File: src/rtl/fetch_unit.sv
// fetch_unit: instruction fetch stage feeding the decoder.
// Holds the PC and fetches 9-bit words over a req/ack handshake.
// It presents each word with valid/stall and redirects the PC on taken jumps.
// Optional feature macro: FETCH_HALT_EN. When defined, consuming 9'h1FF parks
// the unit in HALT (o_Halted=1) until reset.
module fetch_unit #(
  parameter int              PC_W     = 8,
  parameter logic [PC_W-1:0] RESET_PC = '0
) (
  input  logic            i_Clk,
  input  logic            i_Reset,
  output logic [PC_W-1:0] o_Mem_Addr,
  output logic            o_Mem_Req,
  input  logic            i_Mem_Ack,
  input  logic [8:0]      i_Mem_Data,
  output logic [8:0]      o_Instruction,
  output logic            o_Valid,
  input  logic            i_Stall,
  input  logic [3:0]      i_COND,
  input  logic [3:0]      i_Flags,
  input  logic [PC_W-1:0] i_Jump_Addr,
  output logic [PC_W-1:0] o_PC_Return
`ifdef FETCH_HALT_EN
  ,
  output logic            o_Halted
`endif
);

  localparam logic [8:0]      NOP_INSTR = 9'h1C0;
  localparam logic [PC_W-1:0] PC_ONE    = {{(PC_W-1){1'b0}}, 1'b1};
`ifdef FETCH_HALT_EN
  localparam logic [8:0]      HALT_INSTR = 9'h1FF;
`endif

`ifdef FETCH_HALT_EN
  typedef enum logic [1:0] {IDLE, REQ, ISSUE, HALT} state_t;
`else
  typedef enum logic [1:0] {IDLE, REQ, ISSUE} state_t;
`endif

  state_t          state_q, state_d;
  logic [PC_W-1:0] pc_q, pc_d;
  logic [8:0]      ir_q, ir_d;
  logic            req_q, req_d;
  logic            vld_q, vld_d;
`ifdef FETCH_HALT_EN
  logic            halted_q, halted_d;
`endif

  // Condition decode: flags are {N,C,V,Z}; cond[3]=1 never jumps.
  function automatic logic jump_taken(input logic [3:0] cond, input logic [3:0] flags);
    logic n, c, v, z;
    {n, c, v, z} = flags;
    if (cond[3]) return 1'b0;
    case (cond[2:0])
      3'd0:    return 1'b1;
      3'd1:    return 1'b1;
      3'd2:    return z;
      3'd3:    return !z;
      3'd4:    return c;
      3'd5:    return !c;
      3'd6:    return n;
      default: return v;
    endcase
  endfunction

  // Next-state and next-output computation for the fetch FSM.
  always_comb begin
    state_d = state_q;
    pc_d    = pc_q;
    ir_d    = ir_q;
    req_d   = req_q;
    vld_d   = vld_q;
`ifdef FETCH_HALT_EN
    halted_d = halted_q;
`endif
    case (state_q)
      IDLE: begin
        state_d = REQ;
        req_d   = 1'b1;
      end
      REQ: begin
        if (i_Mem_Ack) begin
          ir_d    = i_Mem_Data;
          pc_d    = pc_q + PC_ONE;
          state_d = ISSUE;
          req_d   = 1'b0;
          vld_d   = 1'b1;
        end
      end
      ISSUE: begin
        if (!i_Stall) begin
          vld_d = 1'b0;
`ifdef FETCH_HALT_EN
          if (ir_q == HALT_INSTR) begin
            state_d  = HALT;
            halted_d = 1'b1;
          end else begin
            state_d = REQ;
            req_d   = 1'b1;
            if (jump_taken(i_COND, i_Flags)) pc_d = i_Jump_Addr;
          end
`else
          state_d = REQ;
          req_d   = 1'b1;
          if (jump_taken(i_COND, i_Flags)) pc_d = i_Jump_Addr;
`endif
        end
      end
`ifdef FETCH_HALT_EN
      HALT: begin
        req_d = 1'b0;
        vld_d = 1'b0;
      end
`endif
      default: begin
        state_d = IDLE;
        req_d   = 1'b0;
        vld_d   = 1'b0;
      end
    endcase
  end

  // FSM state, PC, instruction register and registered outputs.
  always_ff @(posedge i_Clk or posedge i_Reset) begin
    if (i_Reset) begin
      state_q <= IDLE;
      pc_q    <= RESET_PC;
      ir_q    <= NOP_INSTR;
      req_q   <= 1'b0;
      vld_q   <= 1'b0;
`ifdef FETCH_HALT_EN
      halted_q <= 1'b0;
`endif
    end else begin
      state_q <= state_d;
      pc_q    <= pc_d;
      ir_q    <= ir_d;
      req_q   <= req_d;
      vld_q   <= vld_d;
`ifdef FETCH_HALT_EN
      halted_q <= halted_d;
`endif
    end
  end

  assign o_Mem_Addr    = pc_q;
  assign o_PC_Return   = pc_q;
  assign o_Mem_Req     = req_q;
  assign o_Valid       = vld_q;
  assign o_Instruction = ir_q;
`ifdef FETCH_HALT_EN
  assign o_Halted      = halted_q;
`endif

endmodule

File: config.mk
export PLATFORM = asap7
export DESIGN_NAME = fetch_unit
export DESIGN_NICKNAME = d
export VERILOG_FILES = /design/src/rtl/fetch_unit.sv
export SDC_FILE = /design/constraint.sdc
export NUM_CORES = 1
export LEC_CHECK = 0
export ABC_AREA = 1
export BUFFER_PORTS_ARGS = -buffer_cell BUFx2_ASAP7_75t_R
export CAP_MARGIN = 25
export CELL_PAD_IN_SITES_DETAIL_PLACEMENT = 1
export CELL_PAD_IN_SITES_GLOBAL_PLACEMENT = 1
export CORE_ASPECT_RATIO = 1.25
export CORE_MARGIN = 1
export CORE_UTILIZATION = 41
export CORNER = WC
export CTS_CLUSTER_DIAMETER = 10
export DETAILED_ROUTE_END_ITERATION = 16
export HOLD_SLACK_MARGIN = 15.0
export PLACE_DENSITY_LB_ADDON = 0.1
export SLEW_MARGIN = 40
export SYNTH_ARGS = -nofsm -noshare
export SYNTH_HDL_FRONTEND = slang
export SYNTH_SLANG_ARGS = --single-unit
File: constraint.sdc
# times in ps, capacitances in fF
create_clock -name i_Clk -period 1073 [get_ports i_Clk]
set_input_delay 53.65 -clock i_Clk [delete_from_list [all_inputs] [get_ports i_Clk]]
set_output_delay 53.65 -clock i_Clk [all_outputs]
set_load 10 [all_outputs]
==> results by group, run 1 <==
STA
  • Final setup vio count: 0
  • Worst Skew: 5.70 ps
  • Fin Setup TNS: 0 ps
  • RSZ-0062 raised after global routing: no
  • Fmax: 2150 MHz
  • Worst-margin pin slew: 155 ps
  • Final-report max-slew violation count: 0
  • Rel. slew slack: 51.6%
  • Tcrit/Tclk final: 43.3%
  • Fin Hold WS: 33.9 ps
  • Final hold vios: 0
  • Fin crit period: 464 ps

Finish
  • Layout area overhead: 33.2%
  • N_diodes: 0
  • NumNets Final: 276
  • Post-route cell area: 27.0 sq um
  • Ratio of cells with drive above 1 in the final layout: 35.1%

Critical path
  • Req. time, crit path: 1114 ps
  • Critical path cell sequence: INVx3 > NOR2x1 > INVx1 > OAI21x1 > NAND2x1 > NAND2x1 > NAND2x1 > NAND2x1
  • RR Startpoint: o_Mem_Req$_DFFE_PP0P_
  • Crit path launch type: register
  • Reg-to-Reg End: o_Mem_Addr[7]$_DFFE_PP0P_
  • Arrival time worst endpoint: 506 ps
  • Worst reg2reg path depth: 8
  • Cell family with most CP delay: simple AND/OR/NAND/NOR gates
  • Buffers & Inverters on Critical Path: 2
  • Capturing element type of the critical path: register
  • Crit Path Class: reg -> reg
  • Slowest CP cell: DFFASRHQNx1
  • Most common cell on crit path: NAND2x1
  • Critical-path maximum fanout: 11
  • Worst stage delay on the critical path: 144 ps
  • Flop-to-flop setup slack: 609 ps

Job
  • Max-cap viol count: 0

GRT
  • M2 global-route usage: 14.6%
  • Gr usage total: 7.29%
  • First-pass GRT wire length: 763 microns
  • Vias in the first global route: 1693
  • GRT M3 Usage: 15.7%
  • Grt M4 use: 2.31%
  • Busiest grt layer: M3
  • Largest net degree at the start of global routing: 21
  • Total congestion overflow: 0

Place
  • Post-DP HPWL: 367 microns
  • IO buf count: 55
  • DP Area: 25.9 sq um
  • Routability cong.: 0.519

Yosys
  • Asr flop ratio synth: 100%
  • Cell accounting for the most synthesized area: DFFASRHQNx1
  • Cell Area, Synth: 20.3 sq um
  • Most used DFF post-synth: DFFASRHQNx1
  • Top cell type's share of synthesized area: 37.4%
  • Synthesized area per cell: 0.123 sq um
  • Seq/Total Area, Yosys: 37.4%
  • Post-synth top cells: 30 x INVx1, 23 x NAND2x1, 20 x DFFASRHQNx1, 20 x NOR2x1, 18 x AO21x1
  • Synth Register Bits: 20
  • Largest cells by area after synthesis: DFFASRHQNx1 37%, NAND2x1 9.9%, NOR2x1 8.6%
  • Syn Inst Count: 165
  • Synth cell types: 23
  • Ys Warns: 1
  • Top-count cell post-synth: INVx1

Drt
  • Routed WL: 459 microns
  • DR DRC count: 0
  • DR vias/cell: 5.30
  • Routed len/inst: 1.52 microns
  • Routed Antenna Nets: 0
  • First-pass DRT Iterations: 2
  • Initial DRC count: 4
  • Via Count: 1594

Power
  • Worst vdd ir: 0.824 mV
  • Pwr per Cell Area: 5550 nW/um^2
  • Lkg Pwr: 245 nW

Clock tree
  • Total CTS buffers: 3
  • Longest Clk Path Bufs: 2
  • Clock-pin transition on the worst setup and hold timing paths: 52 ps
  • Clock tree sinks: 20
  • CTS H-tree lvls: 1
  • Worst skew pair latency: 68 ps
  • CTS tree: done
  • Root buffer cell: BUFx2

Floorplan
  • Starting density of the core: 42.8%
  • Die X: 8.29 microns
  • Cell row count: 28
  • Die Y: 9.86 microns
  • # IOs: 56
  • Die area: 81.8 sq um
  • Core area: 47.4 sq um

Hold path
  • Hold_sp: i_Mem_Data[6]
  • Hold Path Sink: o_Instruction[6]$_DFFE_PP1P_
  • HP Class: in -> reg
  • Hold path depth: 3

Status
  • Status: finished clean
## cell type report
class                      count  area [sq um]
multi-input combinational     99          9.97
sequential                    20          7.58
clock buffer                   3         0.219
tie                           20         0.875
fill                         401          20.3
inverter                      32          1.46
tap                           56          1.63
timing repair buffer          71          5.28
## worst register-to-register path, delay by kind of cell (launching register included)
| family | cells | stage delay, ps |
|---|---|---|
| flops | 1 | 144 |
| buf+inv | 2 | 103 |
| compound gates | 1 | 32 |
| simple gates | 5 | 160 |
## per-stage QoR
step / power [mW] / worst slack (ps) / cells / util, %
3_3_place_gp: 0.140 / 630 / 283 / 54.1
6_report: 0.150 / 609 / 301 / 57.1
3_5_place_dp: 0.143 / 616 / 286 / 54.7
5_1_grt: 0.155 / 586 / 301 / 57.1
4_1_cts: 0.151 / 609 / 300 / 56.9
2_1_floorplan: 0.129 / 677 / 184 / -
## report_power, final
part	internal (mW)	leakage, nW	total [mW]	switching [mW]
logic	0.0326	197	0.107	0.0744
registers	0.0281	45.3	0.0352	0.00706
clock network	0.00227	2.83	0.00735	0.00507
total	0.0630	245	0.150	0.0866
## layer usage
metal / part of all wire (%) / vias up / routed length, microns
M1: - / 640 / -
M2: 37 / 844 / 169
M3: 50 / 86 / 229
M4: 8.3 / 24 / 38
M5: 4.6 / 0 / 21
M6: 0 / 0 / 0
M7: 0 / - / 0
## sequential cells by signal, indices dropped and copies added (netlist names)
register / flops
o_Mem_Addr: 8
o_Instruction: 9
o_Mem_Req: 1
o_Valid: 1
state_q: 1
## layout by cell type (no fill, tap or decap)
| cell | instances |
|---|---|
| INVx1 | 30 |
| BUFx3 | 2 |
| XNOR2x2 | 2 |
| AND2x2 | 1 |
| AO21x1 | 18 |
| XOR2x2 | 4 |
| OAI21x1 | 14 |
| NAND2x1 | 23 |
| TIEHIx1 | 20 |
| AND3x2 | 1 |
| BUFx6f | 1 |
| OAI22x1 | 1 |
| NAND3x1 | 2 |
| AND3x1 | 4 |
| NOR2x1 | 20 |
| INVx3 | 2 |
| AOI21x1 | 6 |
| AO21x2 | 1 |
| OA21x2 | 1 |
| DFFASRHQNx1 | 20 |
| AO22x1 | 1 |
| BUFx2 | 71 |
## how the worst max path moves through the flow
stage,start,endpoint,slack (ps),cells past startpoint
3_5_place_dp,o_Mem_Req$_DFFE_PP0P_,o_Mem_Addr[7]$_DFFE_PP0P_,616,8
5_1_grt,o_Mem_Req$_DFFE_PP0P_,o_Mem_Addr[7]$_DFFE_PP0P_,586,8
4_1_cts,o_Mem_Req$_DFFE_PP0P_,o_Mem_Addr[7]$_DFFE_PP0P_,609,8
3_3_place_gp,o_Mem_Req$_DFFE_PP0P_,o_Mem_Addr[7]$_DFFE_PP0P_,630,8
6_report,o_Mem_Req$_DFFE_PP0P_,o_Mem_Addr[7]$_DFFE_PP0P_,609,8
2_1_floorplan,o_Mem_Addr[4]$_DFFE_PP0P_,o_Mem_Addr[5]$_DFFE_PP0P_,677,6
## cell families (layout without fill, tap and decap cells)
kind of cell	after synthesis	after routing	synth area share (%)
compound gates	42	42	21.6
simple gates	51	51	22.8
flops	20	20	37.4
other cells	1	20	0.216
buf+inv	45	106	13.2
xor+xnor	6	6	4.74
## what timing repair did
action | 4_1_cts | 5_1_grt
gates resized for setup | 0 | 0
setup endpoints to repair | 0 | 0
setup buffers | 0 | 0
hold endpoints to repair | 11 | 1
hold buffers | 11 | 1
No activity file was read; power rests on OpenSTA's default activity.
==> run 2, diff against run 1 <==
--- a/config.mk
+++ b/config.mk
@@ -5,14 +5,14 @@
 export SDC_FILE = /design/constraint.sdc
 export NUM_CORES = 1
 export LEC_CHECK = 0
-export ABC_AREA = 1
+export ABC_AREA = 0
 export BUFFER_PORTS_ARGS = -buffer_cell BUFx2_ASAP7_75t_R
 export CAP_MARGIN = 25
 export CELL_PAD_IN_SITES_DETAIL_PLACEMENT = 1
 export CELL_PAD_IN_SITES_GLOBAL_PLACEMENT = 1
 export CORE_ASPECT_RATIO = 1.25
 export CORE_MARGIN = 1
-export CORE_UTILIZATION = 41
+export CORE_UTILIZATION = 36
 export CORNER = WC
 export CTS_CLUSTER_DIAMETER = 10
 export DETAILED_ROUTE_END_ITERATION = 16
==> constraint.sdc (replaced) <==
# times in ps, capacitances in fF
create_clock -name i_Clk -period 410 [get_ports i_Clk]
set_input_delay 20.5 -clock i_Clk [delete_from_list [all_inputs] [get_ports i_Clk]]
set_output_delay 20.5 -clock i_Clk [all_outputs]
set_load 10 [all_outputs]
==> run 2 against run 1 <==
Core utilization is 7.0 points lower; first-iteration DRC count grew to 11 times the previous value; maximum frequency increased by 16%; total power rose to 3.0 times the previous value; setup slack lost 600 ps; register-to-register slack got worse by 600 ps; clock skew rose by 0.57 ps; clock power grew to 2.9 times the previous value; count of clock-buffer cells in the layout unchanged; critical path depth decreased by 2; largest cell class unchanged; largest power group unchanged.
==> results by group, run 2 <==
Status
  • Status: finished clean (unchanged)

GRT
  • First-pass GRT wire length: 955 microns (was 763 microns)
  • Total congestion overflow: 0 (unchanged)
  • Gr usage total: 7.26% (was 7.29%)
  • Vias in the first global route: 2115 (was 1693)
  • Largest net degree at the start of global routing: 16 (was 21)

Yosys
  • Cell Area, Synth: 23.0 sq um (was 20.3 sq um)
  • Asr flop ratio synth: 100% (unchanged)
  • Synth cell types: 32 (was 23)
  • Most used DFF post-synth: DFFASRHQNx1 (unchanged)
  • Largest cells by area after synthesis: DFFASRHQNx1 33%, OA21x2 6.2%, AND3x1 4.9% (was DFFASRHQNx1 37%, NAND2x1 9.9%, NOR2x1 8.6%)
  • Cell accounting for the most synthesized area: DFFASRHQNx1 (unchanged)
  • Top cell type's share of synthesized area: 33.0% (was 37.4%)
  • Synth Register Bits: 20 (unchanged)
  • Synthesized area per cell: 0.125 sq um (was 0.123 sq um)
  • Post-synth top cells: 23 x INVx1, 20 x DFFASRHQNx1, 14 x OA21x2 (was 30 x INVx1, 23 x NAND2x1, 20 x DFFASRHQNx1, 20 x NOR2x1, 18 x AO21x1)
  • Seq/Total Area, Yosys: 33.0% (was 37.4%)
  • Ys Warns: 1 (unchanged)
  • Top-count cell post-synth: INVx1 (unchanged)
  • Syn Inst Count: 184 (was 165)

Clock tree
  • Clock-pin transition on the worst setup and hold timing paths: 58 ps (was 52 ps)
  • CTS H-tree lvls: 1 (unchanged)
  • Root buffer cell: BUFx2 (unchanged)
  • Longest Clk Path Bufs: 2 (unchanged)
  • Clock tree sinks: 20 (unchanged)
  • Worst skew pair latency: 70 ps (was 68 ps)
  • Total CTS buffers: 3 (unchanged)
  • CTS tree: done (unchanged)

Finish
  • Layout area overhead: 33.0% (was 33.2%)
  • Most common cell after layout, fill and taps aside: BUFx2 (unchanged)
  • N_diodes: 0 (unchanged)
  • Final Util: 50.0% (was 57.1%)
  • Ratio of cells with drive above 1 in the final layout: 52.2% (was 35.1%)
  • Fillers: 472 (was 401)
  • Most frequent cells in the layout: 83 x BUFx2, 23 x INVx1, 20 x DFFASRHQNx1, 20 x TIEHIx1, 14 x OA21x2 (was 71 x BUFx2, 30 x INVx1, 23 x NAND2x1)
  • NumNets Final: 302 (was 276)
  • Max FFs per register: 9 (unchanged)
  • Cell Count, Final, Fillers Out: 336 (was 301)

Place
  • IO buf count: 55 (unchanged)
  • Routability cong.: 0.535 (was 0.519)
  • Post-DP HPWL: 454 microns (was 367 microns)
  • Pre-CTS setup slack: 5.64 ps (was 616 ps)
  • Dpl cells: 313 (was 286)

Floorplan
  • Core area: 61.1 sq um (was 47.4 sq um)
  • Die Y: 10.9 microns (was 9.86 microns)
  • Starting density of the core: 37.6% (was 42.8%)
  • Cell row count: 32 (was 28)
  • Die area: 100 sq um (was 81.8 sq um)
  • # IOs: 56 (unchanged)
  • Die X: 9.15 microns (was 8.29 microns)

Critical path
  • Req. time, crit path: 456 ps (was 1114 ps)
  • Crit Path Class: reg -> reg (unchanged)
  • Critical-path maximum fanout: 6 (was 11)
  • Crit path launch type: register (unchanged)
  • Arrival time worst endpoint: 446 ps (was 506 ps)
  • Capturing element type of the critical path: register (unchanged)
  • Worst reg2reg path depth: 6 (was 8)

Drt
  • Via Count: 1998 (was 1594)
  • First-pass DRT Iterations: 3 (was 2)
  • Routed len/inst: 1.71 microns (was 1.52 microns)
  • DR vias/cell: 5.95 (was 5.30)
  • Routed Antenna Nets: 0 (unchanged)
  • Initial DRC count: 45 (was 4)
  • DR DRC count: 0 (unchanged)
  • Routed WL: 574 microns (was 459 microns)

Job
  • Max-cap viol count: 0 (unchanged)

STA
  • RSZ-0062 raised after global routing: yes (was no)
  • Worst-margin pin slew: 108 ps (was 155 ps)
  • Final-report max-slew violation count: 0 (unchanged)
  • Setup ws final: 10.2 ps (was 609 ps)
  • Final hold vios: 0 (unchanged)
  • Fmax: 2500 MHz (was 2150 MHz)
  • Worst Skew: 6.27 ps (was 5.70 ps)
  • Final setup vio count: 0 (unchanged)
  • Fin crit period: 400 ps (was 464 ps)
  • Tcrit/Tclk final: 97.5% (was 43.3%)
  • Rel. slew slack: 66.3% (was 51.6%)
  • Fin Setup TNS: 0 ps (unchanged)

Hold path
  • Hold path depth: 4 (was 3)
  • HP Class: in -> reg (unchanged)

Power
  • Pwr Total: 0.445 mW (was 0.150 mW)
  • Worst vdd ir: 2.16 mV (was 0.824 mV)
  • Pwr per Cell Area: 14500 nW/um^2 (was 5550 nW/um^2)
  • Lkg Pwr: 304 nW (was 245 nW)
==> run 2: cells by family (layout without fill, tap and decap cells) <==
family,Yosys count,count (layout),share of synthesized area (%)
xor+xnor,1,1,0.760
other cells,1,20,0.190
simple gates,69,69,27.4
buf+inv,44,113,12.4
compound gates,49,49,26.2
flops,20,20,33.0
==> run 2: cell type report <==
type | instances | area [sq um] | share of cell area, %
Clock buffer | 3 | 0.219 | 0.715
Clock inverter | 1 | 0.0729 | 0.238
Inverter | 25 | 1.15 | 3.77
Multi-Input combinational cell | 119 | 12.6 | 41.1
Sequential cell | 20 | 7.58 | 24.8
Tap cell | 64 | 1.87 | 6.10
Tie cell | 20 | 0.875 | 2.86
Timing Repair Buffer | 84 | 6.24 | 20.4
==> run 2: path summary, 6_finish.rpt <==
check / start / slack [ps] / end
min in group asynchronous: i_Reset / 36 / o_Instruction[8]$_DFFE_PP1P_
hold / removal: i_Mem_Ack / 22 / o_Mem_Req$_DFFE_PP0P_
setup reg to reg: o_Mem_Addr[0]$_DFFE_PP0P_ / 10 / o_Mem_Addr[2]$_DFFE_PP0P_
setup / recovery: o_Mem_Addr[0]$_DFFE_PP0P_ / 10 / o_Mem_Addr[2]$_DFFE_PP0P_
hold reg to reg: o_Valid$_DFFE_PP0P_ / 103 / o_Valid$_DFFE_PP0P_
max in group asynchronous: i_Reset / 262 / o_Valid$_DFFE_PP0P_
==> run 2: layer usage <==
layer / share of wire [%] / up-vias / wire length (microns) / track usage [%]
M7: 0 / - / 0 / 0
M1: - / 783 / - / -
M3: 51 / 110 / 294 / 15.6
M6: 0 / 0 / 0 / 0
M5: 5.1 / 0 / 29 / 2.42
M4: 6.3 / 37 / 36 / 1.92
M2: 37 / 1068 / 213 / 15.1
==> run 2: timing repair <==
action / CTS / global route
setup endpoints to repair: 1 / 6
resized for setup: 0 / 1
setup buffers: 1 / 1
hold buffers: 17 / 0
pin swaps: 0 / 1
endpoints found under the hold margin: 19 / 0
==> run 2: power by group <==
| group | total, mW | leakage, nW | internal [mW] | switching (mW) |
|---|---|---|---|---|
| registers | 0.0932 | 52.5 | 0.0783 | 0.0148 |
| logic | 0.330 | 248 | 0.122 | 0.207 |
| clock network | 0.0216 | 3.89 | 0.00679 | 0.0148 |
| total | 0.445 | 304 | 0.208 | 0.237 |
==> run 2: metrics by stage <==
step	hold WS, ps	cell area, sq um
after global routing	18.9	30.6
final	22.0	30.6
after floorplan	43.7	23.8
after CTS	19.8	30.5
after global placement	47.9	28.8
after detailed placement	47.5	28.8
==> run 2: critical path, cell delays in order, from the launching register on <==
cell and delay, ps:
DFFASRHQNx1 118, BUFx2 54, NOR2x1 31, OA211x2 50, OA211x2 38, AND4x1 49, AO211x2 35
==> run 3, diff against run 2 <==
--- a/config.mk
+++ b/config.mk
@@ -18,6 +18,7 @@
 export DETAILED_ROUTE_END_ITERATION = 16
 export HOLD_SLACK_MARGIN = 15.0
 export PLACE_DENSITY_LB_ADDON = 0.1
+export SETUP_SLACK_MARGIN = 40.0
 export SLEW_MARGIN = 40
 export SYNTH_ARGS = -nofsm -noshare
 export SYNTH_HDL_FRONTEND = slang
==> run 3 against run 2 <==
Die area unchanged; critical path depth unchanged; non-clock buffer count increased by 22; setup slack improved by 11 ps; sequential power increased by 0.4%; final cell count increased by 6.5%; critical path type unchanged; largest power group unchanged; highest routed layer unchanged.
==> results by group, run 3 (same netlist as run 2, synthesis figures left out) <==
Status
  • Status: finished clean (unchanged)

Critical path
  • Slowest CP cell: DFFASRHQNx1 (unchanged)
  • Req. time, crit path: 456 ps (about the same)
  • Cell family with most CP delay: flip-flops (was compound AO/OA/AOI/OAI gates)
  • Most common cell on crit path: OA211x2 (unchanged)
  • Capturing element type of the critical path: register (unchanged)
  • Critical-path maximum fanout: 4 (was 6)
  • Buffers & Inverters on Critical Path: 1 (unchanged)
  • Worst stage delay on the critical path: 126 ps (was 118 ps)
  • Crit path launch type: register (unchanged)
  • Critical path cell sequence: BUFx2 > NOR2x2 > OA211x2 > OA211x2 > AND4x1 > AO211x2 (was BUFx2 > NOR2x1 > OA211x2 > OA211x2 > AND4x1 > AO211x2)
  • Crit Path Class: reg -> reg (unchanged)
  • Arrival time worst endpoint: 436 ps (was 446 ps)

Clock tree
  • Longest Clk Path Bufs: 2 (unchanged)
  • Root buffer cell: BUFx2 (unchanged)
  • Total CTS buffers: 3 (unchanged)
  • Worst skew pair latency: 73 ps (was 70 ps)
  • CTS H-tree lvls: 1 (unchanged)
  • Clock tree sinks: 20 (unchanged)
  • Clock-pin transition on the worst setup and hold timing paths: 62 ps (was 58 ps)
  • CTS tree: done (unchanged)

Drt
  • Routed WL: 614 microns (was 574 microns)
  • DR DRC count: 0 (unchanged)
  • Routed Antenna Nets: 0 (unchanged)
  • Routed len/inst: 1.72 microns (was 1.71 microns)
  • First-pass DRT Iterations: 2 (was 3)
  • Initial DRC count: 40 (was 45)
  • DR vias/cell: 5.87 (was 5.95)
  • Via Count: 2102 (was 1998)

Finish
  • N_diodes: 0 (unchanged)
  • Max FFs per register: 9 (unchanged)
  • Ratio of cells with drive above 1 in the final layout: 58.2% (was 52.2%)
  • Most common cell after layout, fill and taps aside: BUFx2 (unchanged)
  • Fillers: 470 (was 472)
  • Most frequent cells in the layout: 88 x BUFx2, 20 x INVx1, 20 x DFFASRHQNx1, 20 x TIEHIx1, 14 x OA21x2 (was 83 x BUFx2, 23 x INVx1, 20 x DFFASRHQNx1, 20 x TIEHIx1, 14 x OA21x2)
  • Layout area overhead: 43.6% (was 33.0%)
  • NumNets Final: 324 (was 302)
  • Post-route cell area: 33.0 sq um (was 30.6 sq um)

GRT
  • Gr usage total: 7.71% (was 7.26%)
  • First-pass GRT wire length: 1000 microns (was 955 microns)
  • Vias in the first global route: 2146 (was 2115)
  • Largest net degree at the start of global routing: 14 (was 16)
  • Busiest grt layer: M3 (unchanged)
  • M2 global-route usage: 16.3% (was 15.1%)
  • GRT M3 Usage: 16.5% (was 15.6%)
  • Total congestion overflow: 0 (unchanged)
  • Grt M4 use: 1.28% (was 1.92%)

STA
  • Worst Skew: 7.90 ps (was 6.27 ps)
  • Final setup vio count: 0 (unchanged)
  • Worst-margin pin slew: 131 ps (was 108 ps)
  • RSZ-0062 raised after global routing: yes (unchanged)
  • Fin Setup TNS: 0 ps (unchanged)
  • Final-report max-slew violation count: 0 (unchanged)
  • Fmax: 2570 MHz (was 2500 MHz)
  • Fin crit period: 389 ps (was 400 ps)
  • Rel. slew slack: 59.0% (was 66.3%)
  • Final hold vios: 0 (unchanged)
  • Tcrit/Tclk final: 94.9% (was 97.5%)

Place
  • IO buf count: 55 (unchanged)
  • DP Area: 29.2 sq um (was 28.8 sq um)
  • Post-DP HPWL: 472 microns (was 454 microns)
  • Routability cong.: 0.527 (was 0.535)

Power
  • Lkg Pwr: 352 nW (was 304 nW)
  • Worst vdd ir: 2.53 mV (was 2.16 mV)
  • Pwr per Cell Area: 14900 nW/um^2 (was 14500 nW/um^2)

Floorplan
  • Die area: 100 sq um (unchanged)
  • Starting density of the core: 37.6% (unchanged)
  • # IOs: 56 (unchanged)
  • Die Y: 10.9 microns (unchanged)
  • Core area: 61.1 sq um (unchanged)
  • Die X: 9.15 microns (unchanged)
  • Cell row count: 32 (unchanged)

Job
  • Max-cap viol count: 0 (unchanged)

Hold path
  • HP Class: in -> reg (unchanged)
[run 3: cell types whose count changed in the layout (fill, tap and decap cells not counted), sizes merged]
cell | before | now
BUF | 87 | 109
[run 3: power by group]
part           switching (mW)  internal (mW)
sequential             0.0152         0.0783
combinational           0.218          0.157
clock                  0.0156        0.00682
[run 3: metal layers]
layer	wire length [microns]	up-vias	part of all wire, %
M1	-	827	-
M2	236	1140	38
M3	313	110	51
M4	37	25	6.0
M5	27	0	4.4
M6	0	0	0
M7	0	-	0
[run 3: metrics by stage]
stage          worst slack (ps)  hold slack (ps)  total power [mW]  cells  utilization [%]
5_1_grt                    8.41             15.2             0.509    358             54.1
3_5_place_dp               12.3             59.6             0.425    316             47.7
4_1_cts                    22.9             18.7             0.476    353             52.6
6_report                   20.8             19.0             0.491    358             54.1
3_3_place_gp               19.5             59.6             0.423    316             47.7
2_1_floorplan              11.7             43.7             0.383    203                -
[run 3: cell type report]
cell class	count	area (sq um)	share of cell area (%)
inverters	25	1.20	3.62
tie cells	20	0.875	2.65
multi-input cells	119	12.7	38.5
clock inverters	1	0.0729	0.221
clock buffers	3	0.219	0.662
flip-flops and latches	20	7.58	22.9
repair buffers	106	8.50	25.7
well taps	64	1.87	5.65
[run 3: worst min-delay path: cells and delay by family]
kind	cells	cell delay, ps
buffers and inverters	2	49
and+or+nand+nor	1	33
AOI/OAI and AO/OA	1	24
[run 3: path summary, 6_finish.rpt]
kind,start,endpoint,slack [ps],depth (start not counted)
max,o_Mem_Addr[0]$_DFFE_PP0P_,o_Mem_Addr[2]$_DFFE_PP0P_,21,6
min,i_Mem_Data[0],o_Instruction[0]$_DFFE_PP0P_,19,4
max reg2reg,o_Mem_Addr[0]$_DFFE_PP0P_,o_Mem_Addr[2]$_DFFE_PP0P_,21,6
min reg2reg,o_Valid$_DFFE_PP0P_,o_Valid$_DFFE_PP0P_,102,2
max in group asynchronous,i_Reset,o_Mem_Addr[2]$_DFFE_PP0P_,263,5
min in group asynchronous,i_Reset,o_Instruction[4]$_DFFE_PP0P_,20,4
[run 3: what timing repair did]
item,in CTS,in global routing
gates cloned,0,0
pin swaps,7,11
hold buffers,15,0
hold endpoints to repair,20,0
setup buffers,18,5
resized for setup,8,17
endpoints found under the setup margin,10,24
